**src/rtl/usb_tx_pkg.sv**
```systemverilog
// Shared types and constants for the USB transmit framer.
// SYNC patterns are sent LSB-first by the serializer.
package usb_tx_pkg;

  typedef enum logic [2:0] {
    IDLE,
    SYNC_LOAD,
    SYNC_WAIT,
    DATA_LOAD,
    DATA_WAIT,
    FLUSH,
    EOP_SE0,
    EOP_J
  } tx_framer_state_t;

  localparam logic [7:0] SYNC_FILL = 8'h00;
  localparam logic [7:0] SYNC_LAST = 8'h80;

  // Last SYNC byte carries the single 1 that ends the pattern.
  function automatic logic [7:0] sync_byte(
    input int idx,
    input int n
  );
    return (idx + 1 >= n) ? SYNC_LAST : SYNC_FILL;
  endfunction

endpackage

```
**src/rtl/usb_tx_framer_if.sv**
```systemverilog
// Byte stream into the framer and the framer's serializer port.
// slave = framer side, master = source/serializer side.
interface usb_tx_framer_if;

  logic       data_valid;
  logic [7:0] data_in;
  logic       data_ready;
  logic       piso_load;
  logic [7:0] piso_data;
  logic       piso_busy;
  logic       piso_done;

  modport master (
    output data_valid,
    output data_in,
    output piso_busy,
    output piso_done,
    input  data_ready,
    input  piso_load,
    input  piso_data
  );

  modport slave (
    input  data_valid,
    input  data_in,
    input  piso_busy,
    input  piso_done,
    output data_ready,
    output piso_load,
    output piso_data
  );

endinterface

```
**src/rtl/usb_eop_gen.sv**
```systemverilog
// End-of-packet line sequencer: EOP_SE0_BITS SE0 bit times, then one J.
// se0_end / j_end flag the bit_tick that closes each phase.
module usb_eop_gen
  import usb_tx_pkg::*;
#(
  parameter int EOP_SE0_BITS = 2
) (
  input  logic clk,
  input  logic rst,
  input  logic start,
  input  logic bit_tick,
  output logic se0,
  output logic j,
  output logic se0_end,
  output logic j_end
);

  localparam int CW = $clog2(EOP_SE0_BITS + 1);

  logic [CW-1:0] cnt;

  assign se0_end = se0 && bit_tick &&
                   (cnt == CW'(EOP_SE0_BITS - 1));
  assign j_end   = j && bit_tick;

  always_ff @(posedge clk or posedge rst) begin
    if (rst) begin
      se0 <= 1'b0;
      j   <= 1'b0;
      cnt <= '0;
    end else if (start) begin
      se0 <= 1'b1;
      j   <= 1'b0;
      cnt <= '0;
    end else if (se0_end) begin
      se0 <= 1'b0;
      j   <= 1'b1;
      cnt <= '0;
    end else if (se0 && bit_tick) begin
      cnt <= cnt + CW'(1);
    end else if (j_end) begin
      j <= 1'b0;
    end
  end

endmodule

```
**src/rtl/usb_tx_framer.sv**
```systemverilog
// USB packet framer: SYNC, payload and EOP sequencing onto a PISO.
// Serializer-facing outputs are registered from next-state decisions.
module usb_tx_framer
  import usb_tx_pkg::*;
#(
  parameter int SYNC_BYTES   = 1,
  parameter int MAX_LEN      = 64,
  parameter int EOP_SE0_BITS = 2,
  localparam int LEN_W = $clog2(MAX_LEN + 1)
) (
  input  logic             clk,
  input  logic             rst,
  input  logic             tx_start,
  input  logic [LEN_W-1:0] tx_len,
  input  logic             bit_tick,
  input  logic             stuffer_done,
  usb_tx_framer_if.slave   bus,
  output logic             line_se0,
  output logic             line_j,
  output logic             tx_busy,
  output logic             tx_done,
  output logic             tx_err
);

  localparam int SC_W = $clog2(SYNC_BYTES + 1);

  tx_framer_state_t state, state_nx;

  logic [SC_W-1:0]  sync_cnt, sync_cnt_nx;
  logic [LEN_W-1:0] rem, rem_nx;
  logic             load_q, load_nx;
  logic [7:0]       data_q, data_nx;
  logic             ready_q, ready_nx;
  logic             err_q, err_nx;
  logic             done_q, done_nx;

  logic start_ok, start_bad;
  logic hs, under;
  logic sync_more;
  logic load_sync;
  logic [SC_W-1:0] sync_idx;
  logic eop_start, se0_end, j_end;

  assign start_ok  = tx_start && (tx_len <= LEN_W'(MAX_LEN));
  assign start_bad = tx_start && (tx_len > LEN_W'(MAX_LEN));
  assign hs        = (state == DATA_LOAD) && ready_q &&
                     bus.data_valid;
  assign under     = (state == DATA_LOAD) && ready_q &&
                     !bus.data_valid;
  assign sync_more = sync_cnt < SC_W'(SYNC_BYTES);
  assign sync_idx  = (state == IDLE) ? '0 : sync_cnt;
  assign eop_start = (state == FLUSH) && stuffer_done;

  always_ff @(posedge clk or posedge rst) begin
    if (rst) begin
      state    <= IDLE;
      sync_cnt <= '0;
      rem      <= '0;
      load_q   <= 1'b0;
      data_q   <= 8'h00;
      ready_q  <= 1'b0;
      err_q    <= 1'b0;
      done_q   <= 1'b0;
    end else begin
      state    <= state_nx;
      sync_cnt <= sync_cnt_nx;
      rem      <= rem_nx;
      load_q   <= load_nx;
      data_q   <= data_nx;
      ready_q  <= ready_nx;
      err_q    <= err_nx;
      done_q   <= done_nx;
    end
  end

  always_comb begin
    state_nx = state;
    unique case (state)
      IDLE:
        if (start_ok) state_nx = SYNC_LOAD;
      SYNC_LOAD:
        if (load_q) state_nx = SYNC_WAIT;
      SYNC_WAIT:
        if (bus.piso_done) begin
          if (sync_more)     state_nx = SYNC_LOAD;
          else if (rem != 0) state_nx = DATA_LOAD;
          else               state_nx = FLUSH;
        end
      DATA_LOAD:
        if (hs)         state_nx = DATA_WAIT;
        else if (under) state_nx = FLUSH;
      DATA_WAIT:
        if (bus.piso_done)
          state_nx = (rem != 0) ? DATA_LOAD : FLUSH;
      FLUSH:
        if (stuffer_done) state_nx = EOP_SE0;
      EOP_SE0:
        if (se0_end) state_nx = EOP_J;
      EOP_J:
        if (j_end) state_nx = IDLE;
      default:
        state_nx = IDLE;
    endcase
  end

  // A SYNC load is launched on the edge that enters SYNC_LOAD,
  // so the strobe is visible for exactly the SYNC_LOAD cycle.
  always_comb begin
    load_sync   = (state_nx == SYNC_LOAD) &&
                  !bus.piso_busy;
    load_nx     = load_sync || hs;
    data_nx     = data_q;
    ready_nx    = (state_nx == DATA_LOAD) &&
                  !bus.piso_busy;
    sync_cnt_nx = sync_idx + SC_W'(load_sync);
    rem_nx      = rem;
    err_nx      = ((state == IDLE) && start_bad) || under;
    done_nx     = (state == EOP_J) && j_end;
    if (hs)
      data_nx = bus.data_in;
    else if (load_sync)
      data_nx = sync_byte(32'(sync_idx), SYNC_BYTES);
    if ((state == IDLE) && start_ok)
      rem_nx = tx_len;
    else if (hs)
      rem_nx = rem - LEN_W'(1);
    else if (under)
      rem_nx = '0;
  end

  usb_eop_gen #(
    .EOP_SE0_BITS(EOP_SE0_BITS)
  ) u_eop (
    .clk     (clk),
    .rst     (rst),
    .start   (eop_start),
    .bit_tick(bit_tick),
    .se0     (line_se0),
    .j       (line_j),
    .se0_end (se0_end),
    .j_end   (j_end)
  );

  assign bus.piso_load  = load_q;
  assign bus.piso_data  = data_q;
  assign bus.data_ready = ready_q;
  assign tx_busy        = (state != IDLE);
  assign tx_done        = done_q;
  assign tx_err         = err_q;

endmodule

```
**src/flat_wrapper.sv**
```systemverilog
// flat-port wrapper written by rule: the top's interface ports become plain ports
module usb_tx_framer_flat import usb_tx_pkg::*;
#(
  parameter int SYNC_BYTES   = 1,
  parameter int MAX_LEN      = 64,
  parameter int EOP_SE0_BITS = 2,
  localparam int LEN_W = $clog2(MAX_LEN + 1)
)
  (clk, rst, tx_start, tx_len, bit_tick, stuffer_done, line_se0, line_j, tx_busy, tx_done, tx_err, bus_data_valid, bus_data_in, bus_piso_busy, bus_piso_done, bus_data_ready, bus_piso_load, bus_piso_data);
  usb_tx_framer_if bus_i ();
  input  logic clk;
  input  logic rst;
  input  logic tx_start;
  input  logic [LEN_W-1:0] tx_len;
  input  logic bit_tick;
  input  logic stuffer_done;
  output logic line_se0;
  output logic line_j;
  output logic tx_busy;
  output logic tx_done;
  output logic tx_err;
  input wire logic [$bits(bus_i.data_valid)-1:0] bus_data_valid;
  input wire logic [$bits(bus_i.data_in)-1:0] bus_data_in;
  input wire logic [$bits(bus_i.piso_busy)-1:0] bus_piso_busy;
  input wire logic [$bits(bus_i.piso_done)-1:0] bus_piso_done;
  output wire logic [$bits(bus_i.data_ready)-1:0] bus_data_ready;
  output wire logic [$bits(bus_i.piso_load)-1:0] bus_piso_load;
  output wire logic [$bits(bus_i.piso_data)-1:0] bus_piso_data;
  assign bus_i.data_valid = bus_data_valid;
  assign bus_i.data_in = bus_data_in;
  assign bus_i.piso_busy = bus_piso_busy;
  assign bus_i.piso_done = bus_piso_done;
  assign bus_data_ready = bus_i.data_ready;
  assign bus_piso_load = bus_i.piso_load;
  assign bus_piso_data = bus_i.piso_data;
  usb_tx_framer #(.SYNC_BYTES(SYNC_BYTES), .MAX_LEN(MAX_LEN), .EOP_SE0_BITS(EOP_SE0_BITS)) u_core (.clk(clk), .rst(rst), .tx_start(tx_start), .tx_len(tx_len), .bit_tick(bit_tick), .stuffer_done(stuffer_done), .bus(bus_i), .line_se0(line_se0), .line_j(line_j), .tx_busy(tx_busy), .tx_done(tx_done), .tx_err(tx_err));
endmodule
```
**config.mk**
```make
export PLATFORM = asap7
export DESIGN_NAME = usb_tx_framer_flat
export DESIGN_NICKNAME = d
export VERILOG_FILES = /design/src/rtl/usb_tx_pkg.sv /design/src/rtl/usb_tx_framer_if.sv /design/src/rtl/usb_eop_gen.sv /design/src/rtl/usb_tx_framer.sv /design/src/flat_wrapper.sv
export SDC_FILE = /design/constraint.sdc
export NUM_CORES = 1
export LEC_CHECK = 0
export ABC_CLOCK_PERIOD_IN_PS = 1220
export BUFFER_PORTS_ARGS = -buffer_cell BUFx2_ASAP7_75t_R
export CAP_MARGIN = 15
export CORE_MARGIN = 1
export CORE_UTILIZATION = 59
export CORNER = WC
export DETAILED_ROUTE_END_ITERATION = 10
export PLACE_DENSITY = 0.93
export SETUP_SLACK_MARGIN = 10.0
export SYNTH_ARGS = -nofsm -noshare
export SYNTH_HDL_FRONTEND = slang
export SYNTH_SLANG_ARGS = --single-unit
```
**constraint.sdc**
```tcl
# times in ps, capacitances in fF
create_clock -name clk -period 1220 [get_ports clk]
set_input_delay 183 -clock clk [delete_from_list [all_inputs] [get_ports clk]]
set_output_delay 183 -clock clk [all_outputs]
set_load 2 [all_outputs]
```
==> impl_metrics.yaml, run 1 <==
clocking:
  cts-buffers-inserted: 3
  clkTransAtPathRegs_ps: 64
  post-cts-setup-buffer-count: 0
  cts_tree: "done"
  clockBufferDepth: 2
  cts-resized-gates: 0
  hold_buffers: 0
  cts-root-buf: "BUFx2"
  htreeDepth: 1
  clk_latency_ps: 75
  cts.sinks: 27
cells_and_area:
  fillerInstances: 193
  fin_util_pct: 70.5
  final_common_cell: "BUFx2"
  antenna_cells: 0
  synthToLayoutAreaGrowth_pct: 15.7
  drive_above_1_share_pct: 25.8
  layout.nets: 253
  final_cell_mix: "BUFx2, INVx1, DFFASRHQNx1, TIEHIx1"
detailed_routing:
  avgViaCountPerCell: 6.12
  ant_nets: 0
  routed_wl_um: 435
  wl_m2_um: 140
  wl_per_cell_um: 1.58
  wl_m3_um: 217
  top_layer_used: "M5"
  drc: 0
  route.m4.wl_um: 50
  num_vias: 1683
  drt_iter0_drc: 20
  drtPass1Iterations: 2
yosys:
  post_synth_num_cell_types: 32
  yosysWarningCount: 1
  ys_seq_area_share_pct: 43.2
  ys_ff_latch: 27
  synthFlopType: "DFFASRHQNx1"
  ys_async_sr_fraction_pct: 100
  syn_inst: 178
  post_synth_instance_area_sq_um: 23.7
  syn_area_per_cell_sq_um: 0.133
sta:
  worst_slew_pin_slew_ps: 173
  rsz0062_at_grt: "false"
  post-route-period-util_pct: 47.2
  worst_clock_skew_ps: 8.45
  drv_slew: 0
  fin_tns_setup_ps: 0
  fmax_mhz: 1740
  finalCriticalPeriod_ps: 575
  max_slew_margin_pct: 45.9
  hold_violations: 0
  setup_viol: 0
setup_path:
  cp-end-kind: "flip-flop"
  worstPathArrival_ps: 627
  worst_setup_path_start_kind: "flip-flop"
  required_ps: 1271
  crit_type: "flip-flop to flip-flop"
  path_max_fanout: 12
power_and_ir_drop:
  switchingPower_w: 0.0000301
  leakagePower_nw: 261
  switching_share_pct: 40.4
  p_int_w: 0.0000442
  vdd_drop_max_mv: 1.01
  p_seq_share_pct: 42.7
  pwr-share-comb_pct: 46.1
  power_density_nw_per_um2: 2720
  p_clk_share_pct: 11.2
floorplan:
  ios: 38
  initial_core_util_pct: 60.9
  dieArea_sq_um: 69.5
  core_area_sq_um: 38.9
  fp.dieH_um: 8.34
  die-width_um: 8.34
  num_rows: 23
status:
  outcome: "finished clean"
grt:
  grt_use_total_pct: 8.09
  grt_pass1_vias: 1624
  grt_pass1_wl_um: 710
  grt_max_degree: 28
  overflow: 0
placed_design:
  io_buffers: 37
  post-dp-hpwl_um: 344
  globalplace.congestion: 0.497
flow_run:
  max_cap_violations: 0
worst_hold_path:
  min_path_type: "flip-flop to flip-flop"
==> power by group through the flow <==
| stage | Sequential [W] | Clock, W | Combinational (W) |
|---|---|---|---|
| final | 0.0000318 | 0.00000835 | 0.0000344 |
| after CTS | 0.0000317 | 0.00000850 | 0.0000344 |
| after global placement | 0.0000320 | 0 | 0.0000337 |
| after floorplan | 0.0000293 | 0 | 0.0000355 |
| after detailed placement | 0.0000323 | 0 | 0.0000343 |
| after global routing | 0.0000322 | 0.00000893 | 0.0000362 |
==> per-stage QoR <==
step	setup slack [ps]	instances	cell area, sq um	power (W)	hold WS [ps]
global route	633	275	27.4	0.0000773	94.6
detailed placement	612	271	27.1	0.0000666	93.4
CTS	650	275	27.4	0.0000746	91.2
finish	645	275	27.4	0.0000745	91.1
floorplan	673	204	24.8	0.0000647	84.1
global placement	619	271	27.1	0.0000657	87.6
==> cells by family (layout without fill, tap and decap cells) <==
group | Yosys count | after routing | synth area share, %
XOR/XNOR | 2 | 2 | 1.35
buffers and inverters | 58 | 83 | 15.3
AO/OA/AOI/OAI | 40 | 40 | 19.9
flip-flops | 27 | 27 | 43.2
other | 1 | 27 | 0.185
AND/OR/NAND/NOR | 50 | 50 | 20.1
==> state kept, by name, indices dropped and copies added (netlist names) <==
| signal | count |
|---|---|
| u_core.bus.data_ready | 1 |
| u_core.u_eop.cnt | 2 |
| u_core.sync_cnt | 1 |
| u_core.state | 3 |
| u_core.tx_err | 1 |
| u_core.rem | 7 |
| u_core.tx_done | 1 |
| u_core.bus.piso_data | 8 |
| u_core.u_eop.se0 | 1 |
| u_core.u_eop.j | 1 |
| u_core.bus.piso_load | 1 |
==> layer usage <==
metal  vias to the layer above  track usage, %
M7                           -               0
M6                           0               0
M5                           0            3.56
M4                          26            2.42
M3                         122            16.9
M2                         867            16.7
M1                         668               -
==> Yosys cell counts (2+ instances only) <==
cell type,instances,area share (%)
AOI211x1,2,1.5
OA21x2,3,1.3
BUFx6f,5,3.1
AO32x1,12,5.9
AND2x2,4,1.5
NAND2x1,7,2.6
OR3x1,8,3.0
DFFASRHQNx1,27,43
AND3x1,7,2.6
AO222x2,3,2.2
NOR2x1,13,4.8
BUFx5,2,0.98
INVx1,41,7.6
BUFx3,9,3.3
OR4x1,4,1.7
AND4x1,3,1.3
AO21x1,13,4.8
==> final timing paths <==
path / start / to / slack, ps / cells past startpoint
max: u_core.state[0]$_DFF_PP0_ / u_core.sync_cnt$_DFF_PP0_ / 645 / 6
min: u_core.u_eop.se0$_DFFE_PP0P_ / u_core.u_eop.se0$_DFFE_PP0P_ / 91 / 1
max reg2reg: u_core.state[0]$_DFF_PP0_ / u_core.sync_cnt$_DFF_PP0_ / 645 / 6
min reg2reg: u_core.u_eop.se0$_DFFE_PP0P_ / u_core.u_eop.se0$_DFFE_PP0P_ / 91 / 1
max in group asynchronous: rst / u_core.u_eop.j$_DFFE_PP0P_ / 1012 / 3
min in group asynchronous: rst / u_core.bus.piso_data[3]$_DFFE_PP0P_ / 161 / 3
==> cell type report <==
type / instances / area (sq um) / area share [%]
multi-input cells: 92 / 9.80 / 35.7
well taps: 46 / 1.34 / 4.89
tie cells: 27 / 1.18 / 4.31
inverters: 41 / 1.79 / 6.54
repair buffers: 38 / 2.77 / 10.1
flip-flops and latches: 27 / 10.2 / 37.3
clock buffers: 4 / 0.292 / 1.06
==> critical path: stages, from the launching register on <==
cell	delay (ps)
DFFASRHQNx1	160
NOR2x1	54
AND3x1	73
AO221x1	63
AO21x1	45
OR4x1	99
XNOR2x2	57
Note: power is estimated with default switching activity, not from simulation.
==> run 2, diff against run 1 <==
ABC_AREA = 1   (was not set)
ABC_CLOCK_PERIOD_IN_PS = 535   (was 1220)
CORE_UTILIZATION = 57   (was 59)
PLACE_DENSITY = 0.89   (was 0.93)
clock period = 535 ps   (was 1220 ps; I/O delays follow)
==> impl_metrics.yaml, run 2 <==
yosys:
  ys_ff_latch: 27
  ys_async_sr_fraction_pct: 100
  synth-simple-area-share_pct: 33.5
  synthFlopType: "DFFASRHQNx1"
  synth_xor_area_share_pct: 0.567
  synth_comb_area_leader: "simple AND/OR/NAND/NOR gates"
  ys_seq_area_share_pct: 36.2
  ys_top_cells_by_count: "INVx1, NAND2x1, DFFASRHQNx1"
  yosysTopAreaCell: "DFFASRHQNx1"
  synth_top_area_share_pct: 36.2
  post-synth-top-count-cell: "INVx1"
  post_synth_instance_area_sq_um: 28.3
  syn_area_per_cell_sq_um: 0.133
  yosysWarningCount: 1
  ys_top_cells_by_area: "DFFASRHQNx1, NAND2x1, NOR2x1"
  post_synth_num_cell_types: 33
  synth_compound_gate_area_share_pct: 16.9
  syn_inst: 212
  yosys.area_share.adder_pct: 0
cells_and_area:
  antenna_cells: 0
  largest_register_ffs: 8
  final_common_cell: "BUFx2"
  final_area_sq_um: 33.4
  layout.nets: 303
  synthToLayoutAreaGrowth_pct: 18.0
  final_cell_mix: "BUFx2, INVx1, NAND2x1"
  drive_above_1_share_pct: 25.4
sta:
  finalCriticalPeriod_ps: 505
  drv_slew: 0
  hold_violations: 0
  fin_tns_setup_ps: 0
  setup_viol: 0
  worst_slew_pin_slew_ps: 180
  worst_clock_skew_ps: 8.75
  post-route-period-util_pct: 94.4
  rsz0062_at_grt: "false"
  max_slew_margin_pct: 43.8
  fmax_mhz: 1980
clocking:
  htreeDepth: 1
  cts_tree: "done"
  post-cts-setup-buffer-count: 0
  clkTransAtPathRegs_ps: 69
  clk_latency_ps: 76
  cts.sinks: 27
  cts-resized-gates: 0
  cts-buffers-inserted: 3
  clockBufferDepth: 2
  cts-root-buf: "BUFx2"
  hold_buffers: 0
floorplan:
  die-width_um: 9.04
  ios: 38
  num_rows: 25
  dieArea_sq_um: 81.8
  core_area_sq_um: 47.0
  initial_core_util_pct: 60.1
  fp.dieH_um: 9.04
detailed_routing:
  wl_per_cell_um: 1.38
  routed_wl_um: 454
  drt_iter0_drc: 54
  ant_nets: 0
  wl_m2_um: 164
  drtPass1Iterations: 3
  route.m4.wl_um: 40
  avgViaCountPerCell: 5.83
  wl_m3_um: 232
  drc: 0
  num_vias: 1917
setup_path:
  cp-end-kind: "flip-flop"
  required_ps: 582
  crit_slowest_cell: "DFFASRHQNx1"
  path_buf_inv: 0
  reg2reg_slack_ps: 30
  worst_setup_path_start_kind: "flip-flop"
  cpPeakStageDelay_ps: 154
  path_depth: 9
  crit_type: "flip-flop to flip-flop"
  reg2regPathDepth: 9
  crit_chain: "NOR2x1, AND2x2, NAND2x1, NAND2x1, NOR2x1, NAND3x2, NAND2x2, OAI21x1, OAI21x1"
  startpoint: "u_core.state[0]$_DFF_PP0_"
  cp-endpoint: "u_core.bus.piso_data[0]$_DFFE_PP0P_"
  rr_endpoint: "u_core.bus.piso_data[0]$_DFFE_PP0P_"
  crit_family: "simple AND/OR/NAND/NOR gates"
  path_max_fanout: 8
  worstPathArrival_ps: 551
  r2r-start: "u_core.state[0]$_DFF_PP0_"
power_and_ir_drop:
  power_density_nw_per_um2: 6850
  vdd_drop_max_mv: 1.80
  leakagePower_nw: 346
worst_hold_path:
  worstHoldPathCells: 2
  min_path_type: "input pin to flip-flop"
  holdCritStartpoint: "bus_data_valid"
flow_run:
  max_cap_violations: 0
grt:
  grt_max_degree: 28
  grt_use_total_pct: 7.26
  overflow: 0
  grt_pass1_vias: 1827
  grt_pass1_wl_um: 752
placed_design:
  place_area_sq_um: 32.7
  io_buffers: 37
  globalplace.congestion: 0.511
  post-dp-hpwl_um: 384
status:
  outcome: "finished clean"
## run 2: cell count changes after synthesis, moves of 7 or more
cell / before / now
NAND2x1: 7 / 33
OAI21x1: 1 / 16
NOR2x1: 13 / 24
AO32x1: 12 / 2
NAND3x1: 0 / 10
AO21x1: 13 / 4
BUFx3: 9 / 0
OR3x1: 8 / 1
## run 2: layout make-up
type | count | area [sq um]
Multi-Input combinational cell | 132 | 14.4
Fill cell | 250 | 13.6
Sequential cell | 27 | 10.2
Timing Repair Buffer | 44 | 3.31
Inverter | 45 | 2.36
Tap cell | 50 | 1.46
Tie cell | 27 | 1.18
Clock buffer | 4 | 0.423
## run 2: where the power goes
part	switching [W]	total, W	internal, W
clock network	0.0000134	0.0000241	0.0000107
registers	0.0000142	0.0000700	0.0000557
logic	0.0000815	0.000135	0.0000529
total	0.000109	0.000229	0.000119
## run 2: cells by family (layout without fill, tap and decap cells)
logic type	count (synthesis)	count (layout)
buf+inv	52	93
simple gates	90	90
xor+xnor	1	1
other cells	1	27
compound gates	41	41
flops	27	27
## run 2: how the worst min path moves through the flow
stage / to / slack, ps
5_1_grt: u_core.tx_err$_DFF_PP0_ / 5
6_report: u_core.tx_err$_DFF_PP0_ / 11
2_1_floorplan: u_core.tx_err$_DFF_PP0_ / 70
3_3_place_gp: u_core.bus.piso_data[1]$_DFFE_PP0P_ / 83
4_1_cts: u_core.tx_err$_DFF_PP0_ / 8
3_5_place_dp: u_core.bus.piso_data[1]$_DFFE_PP0P_ / 82
## run 2: metal layers
metal | share of wire (%) | GRT usage, %
M2 | 36 | 15.0
M3 | 51 | 15.4
M4 | 8.8 | 2.86
M5 | 3.7 | 2.02
M6 | 0 | 0
M7 | 0 | 0
## run 2: stage by stage
step | hold slack (ps) | setup WS, ps | util [%] | total power (W) | instances
6_report | 10.7 | 30.2 | 71.0 | 0.000229 | 329
5_1_grt | 4.82 | 14.6 | 71.0 | 0.000238 | 329
4_1_cts | 7.87 | 25.2 | 70.5 | 0.000228 | 327
3_5_place_dp | 82.3 | 31.4 | 69.6 | 0.000204 | 323
3_3_place_gp | 83.5 | 35.6 | 69.6 | 0.000202 | 323
2_1_floorplan | 70.4 | 85.1 | - | 0.000199 | 238
==> run 3, diff against run 2 <==
ABC_AREA = 0   (was 1)
CORE_UTILIZATION = 55   (was 57)
PLACE_DENSITY = 0.88   (was 0.89)
==> impl_metrics.yaml, run 3 (same netlist as run 1, synthesis figures left out) <==
sta:
  fmax_mhz: 1970
  worst_slew_pin_slew_ps: 180
  hold_violations: 0
  setup_viol: 0
  finalCriticalPeriod_ps: 509
  drv_slew: 0
  max_slew_margin_pct: 43.6
  worst_clock_skew_ps: 9.12
  layout_setup_ws_ps: 26.2
  fin_tns_setup_ps: 0
  post-route-period-util_pct: 95.1
  rsz0062_at_grt: "false"
setup_path:
  crit_type: "flip-flop to flip-flop"
  worstPathArrival_ps: 563
  path_max_fanout: 9
  reg2reg_slack_ps: 26
  cp-end-kind: "flip-flop"
  worst_setup_path_start_kind: "flip-flop"
  required_ps: 589
floorplan:
  ios: 38
  num_rows: 24
  initial_core_util_pct: 56.0
  core_area_sq_um: 42.3
  die-width_um: 8.56
  fp.dieH_um: 8.56
  dieArea_sq_um: 73.3
cells_and_area:
  layout.nets: 262
  antenna_cells: 0
  drive_above_1_share_pct: 28.6
  synthToLayoutAreaGrowth_pct: 18.9
  final_cell_mix: "BUFx2, INVx1, DFFASRHQNx1, TIEHIx1"
  largest_register_ffs: 8
  final_area_sq_um: 28.2
  fin_cells: 286
  final_common_cell: "BUFx2"
worst_hold_path:
  min_path_type: "input pin to flip-flop"
power_and_ir_drop:
  power_density_nw_per_um2: 6270
  vdd_drop_max_mv: 1.64
  power_w: 0.000177
  leakagePower_nw: 275
detailed_routing:
  ant_nets: 0
  drc: 0
  avgViaCountPerCell: 6.24
  num_vias: 1785
  wl_m3_um: 223
  top_layer_used: "M5"
  drt_iter0_drc: 39
  route.m4.wl_um: 54
  routed_wl_um: 447
  drtPass1Iterations: 3
  wl_per_cell_um: 1.56
  wl_m2_um: 144
status:
  outcome: "finished clean"
clocking:
  clk_latency_ps: 78
  cts-resized-gates: 0
  clockBufferDepth: 2
  htreeDepth: 1
  cts.sinks: 27
  cts_tree: "done"
  cts-buffers-inserted: 3
  clkTransAtPathRegs_ps: 74
  hold_buffers: 0
  post-cts-setup-buffer-count: 0
  cts-root-buf: "BUFx2"
grt:
  grt_pass1_wl_um: 744
  grt_use_total_pct: 7.75
  grt_pass1_vias: 1689
  grt_max_degree: 28
  overflow: 0
placed_design:
  dp_slack_ps: 23.9
  dp.cells: 282
  place_area_sq_um: 27.8
  globalplace.congestion: 0.519
  io_buffers: 37
  post-dp-hpwl_um: 352
flow_run:
  max_cap_violations: 0
run 3: changes by cell type in the layout (fill, tap and decap cells not counted), sizes merged, moves of 4 or more:
cell,previous run,this run
NOR3,6,0
AOI21,6,1
OAI21,16,1
NOR2,25,13
OR3,1,8
NAND2,34,7
NAND3,11,0
AND4,0,4
AO21,4,13
AO32,2,12
AO221,5,1
run 3: cell type report:
class	count	area, sq um
Fill cell	238	14.2
Clock inverter	1	0.0875
Sequential cell	27	10.2
Clock buffer	3	0.219
Timing Repair Buffer	47	3.46
Tie cell	27	1.18
Tap cell	48	1.40
Multi-Input combinational cell	92	9.80
Inverter	41	1.79
run 3: metrics by stage:
step / utilization [%] / hold slack (ps)
4_1_cts: 66.5 / 13.6
2_1_floorplan: - / 84.1
6_report: 66.5 / 14.9
3_3_place_gp: 65.8 / 89.4
3_5_place_dp: 65.8 / 91.9
5_1_grt: 66.5 / 8.55
run 3: power breakdown:
group,internal (W),switching [W]
clock,0.00000542,0.0000145
sequential,0.0000552,0.0000113
combinational,0.0000440,0.0000459
run 3: metal layers:
layer,track usage (%),vias up
M7,0,-
M6,0,0
M5,3.74,0
M4,2.36,22
M3,15.6,138
M2,16.2,939
M1,-,686
run 3: path summary, 6_finish.rpt:
| check | startpoint | to | cells after the start |
|---|---|---|---|
| min in group asynchronous | rst | u_core.state[2]$_DFF_PP0_ | 3 |
| max reg2reg | u_core.rem[3]$_DFFE_PP0P_ | u_core.bus.piso_data[7]$_DFFE_PP0P_ | 7 |
| min reg2reg | u_core.u_eop.se0$_DFFE_PP0P_ | u_core.u_eop.se0$_DFFE_PP0P_ | 1 |
| min | bus_data_in[7] | u_core.bus.piso_data[7]$_DFFE_PP0P_ | 3 |
| max | u_core.rem[3]$_DFFE_PP0P_ | u_core.bus.piso_data[7]$_DFFE_PP0P_ | 7 |
| max in group asynchronous | rst | u_core.bus.piso_data[6]$_DFFE_PP0P_ | 3 |
run 3: worst max-delay path, stage by stage (launching register included):
cell	delay, ps
DFFASRHQNx1	116
AND5x2	76
AND3x2	51
AOI221x1	27
OR4x1	73
OR4x1	71
BUFx3	44
AOI22x1	25
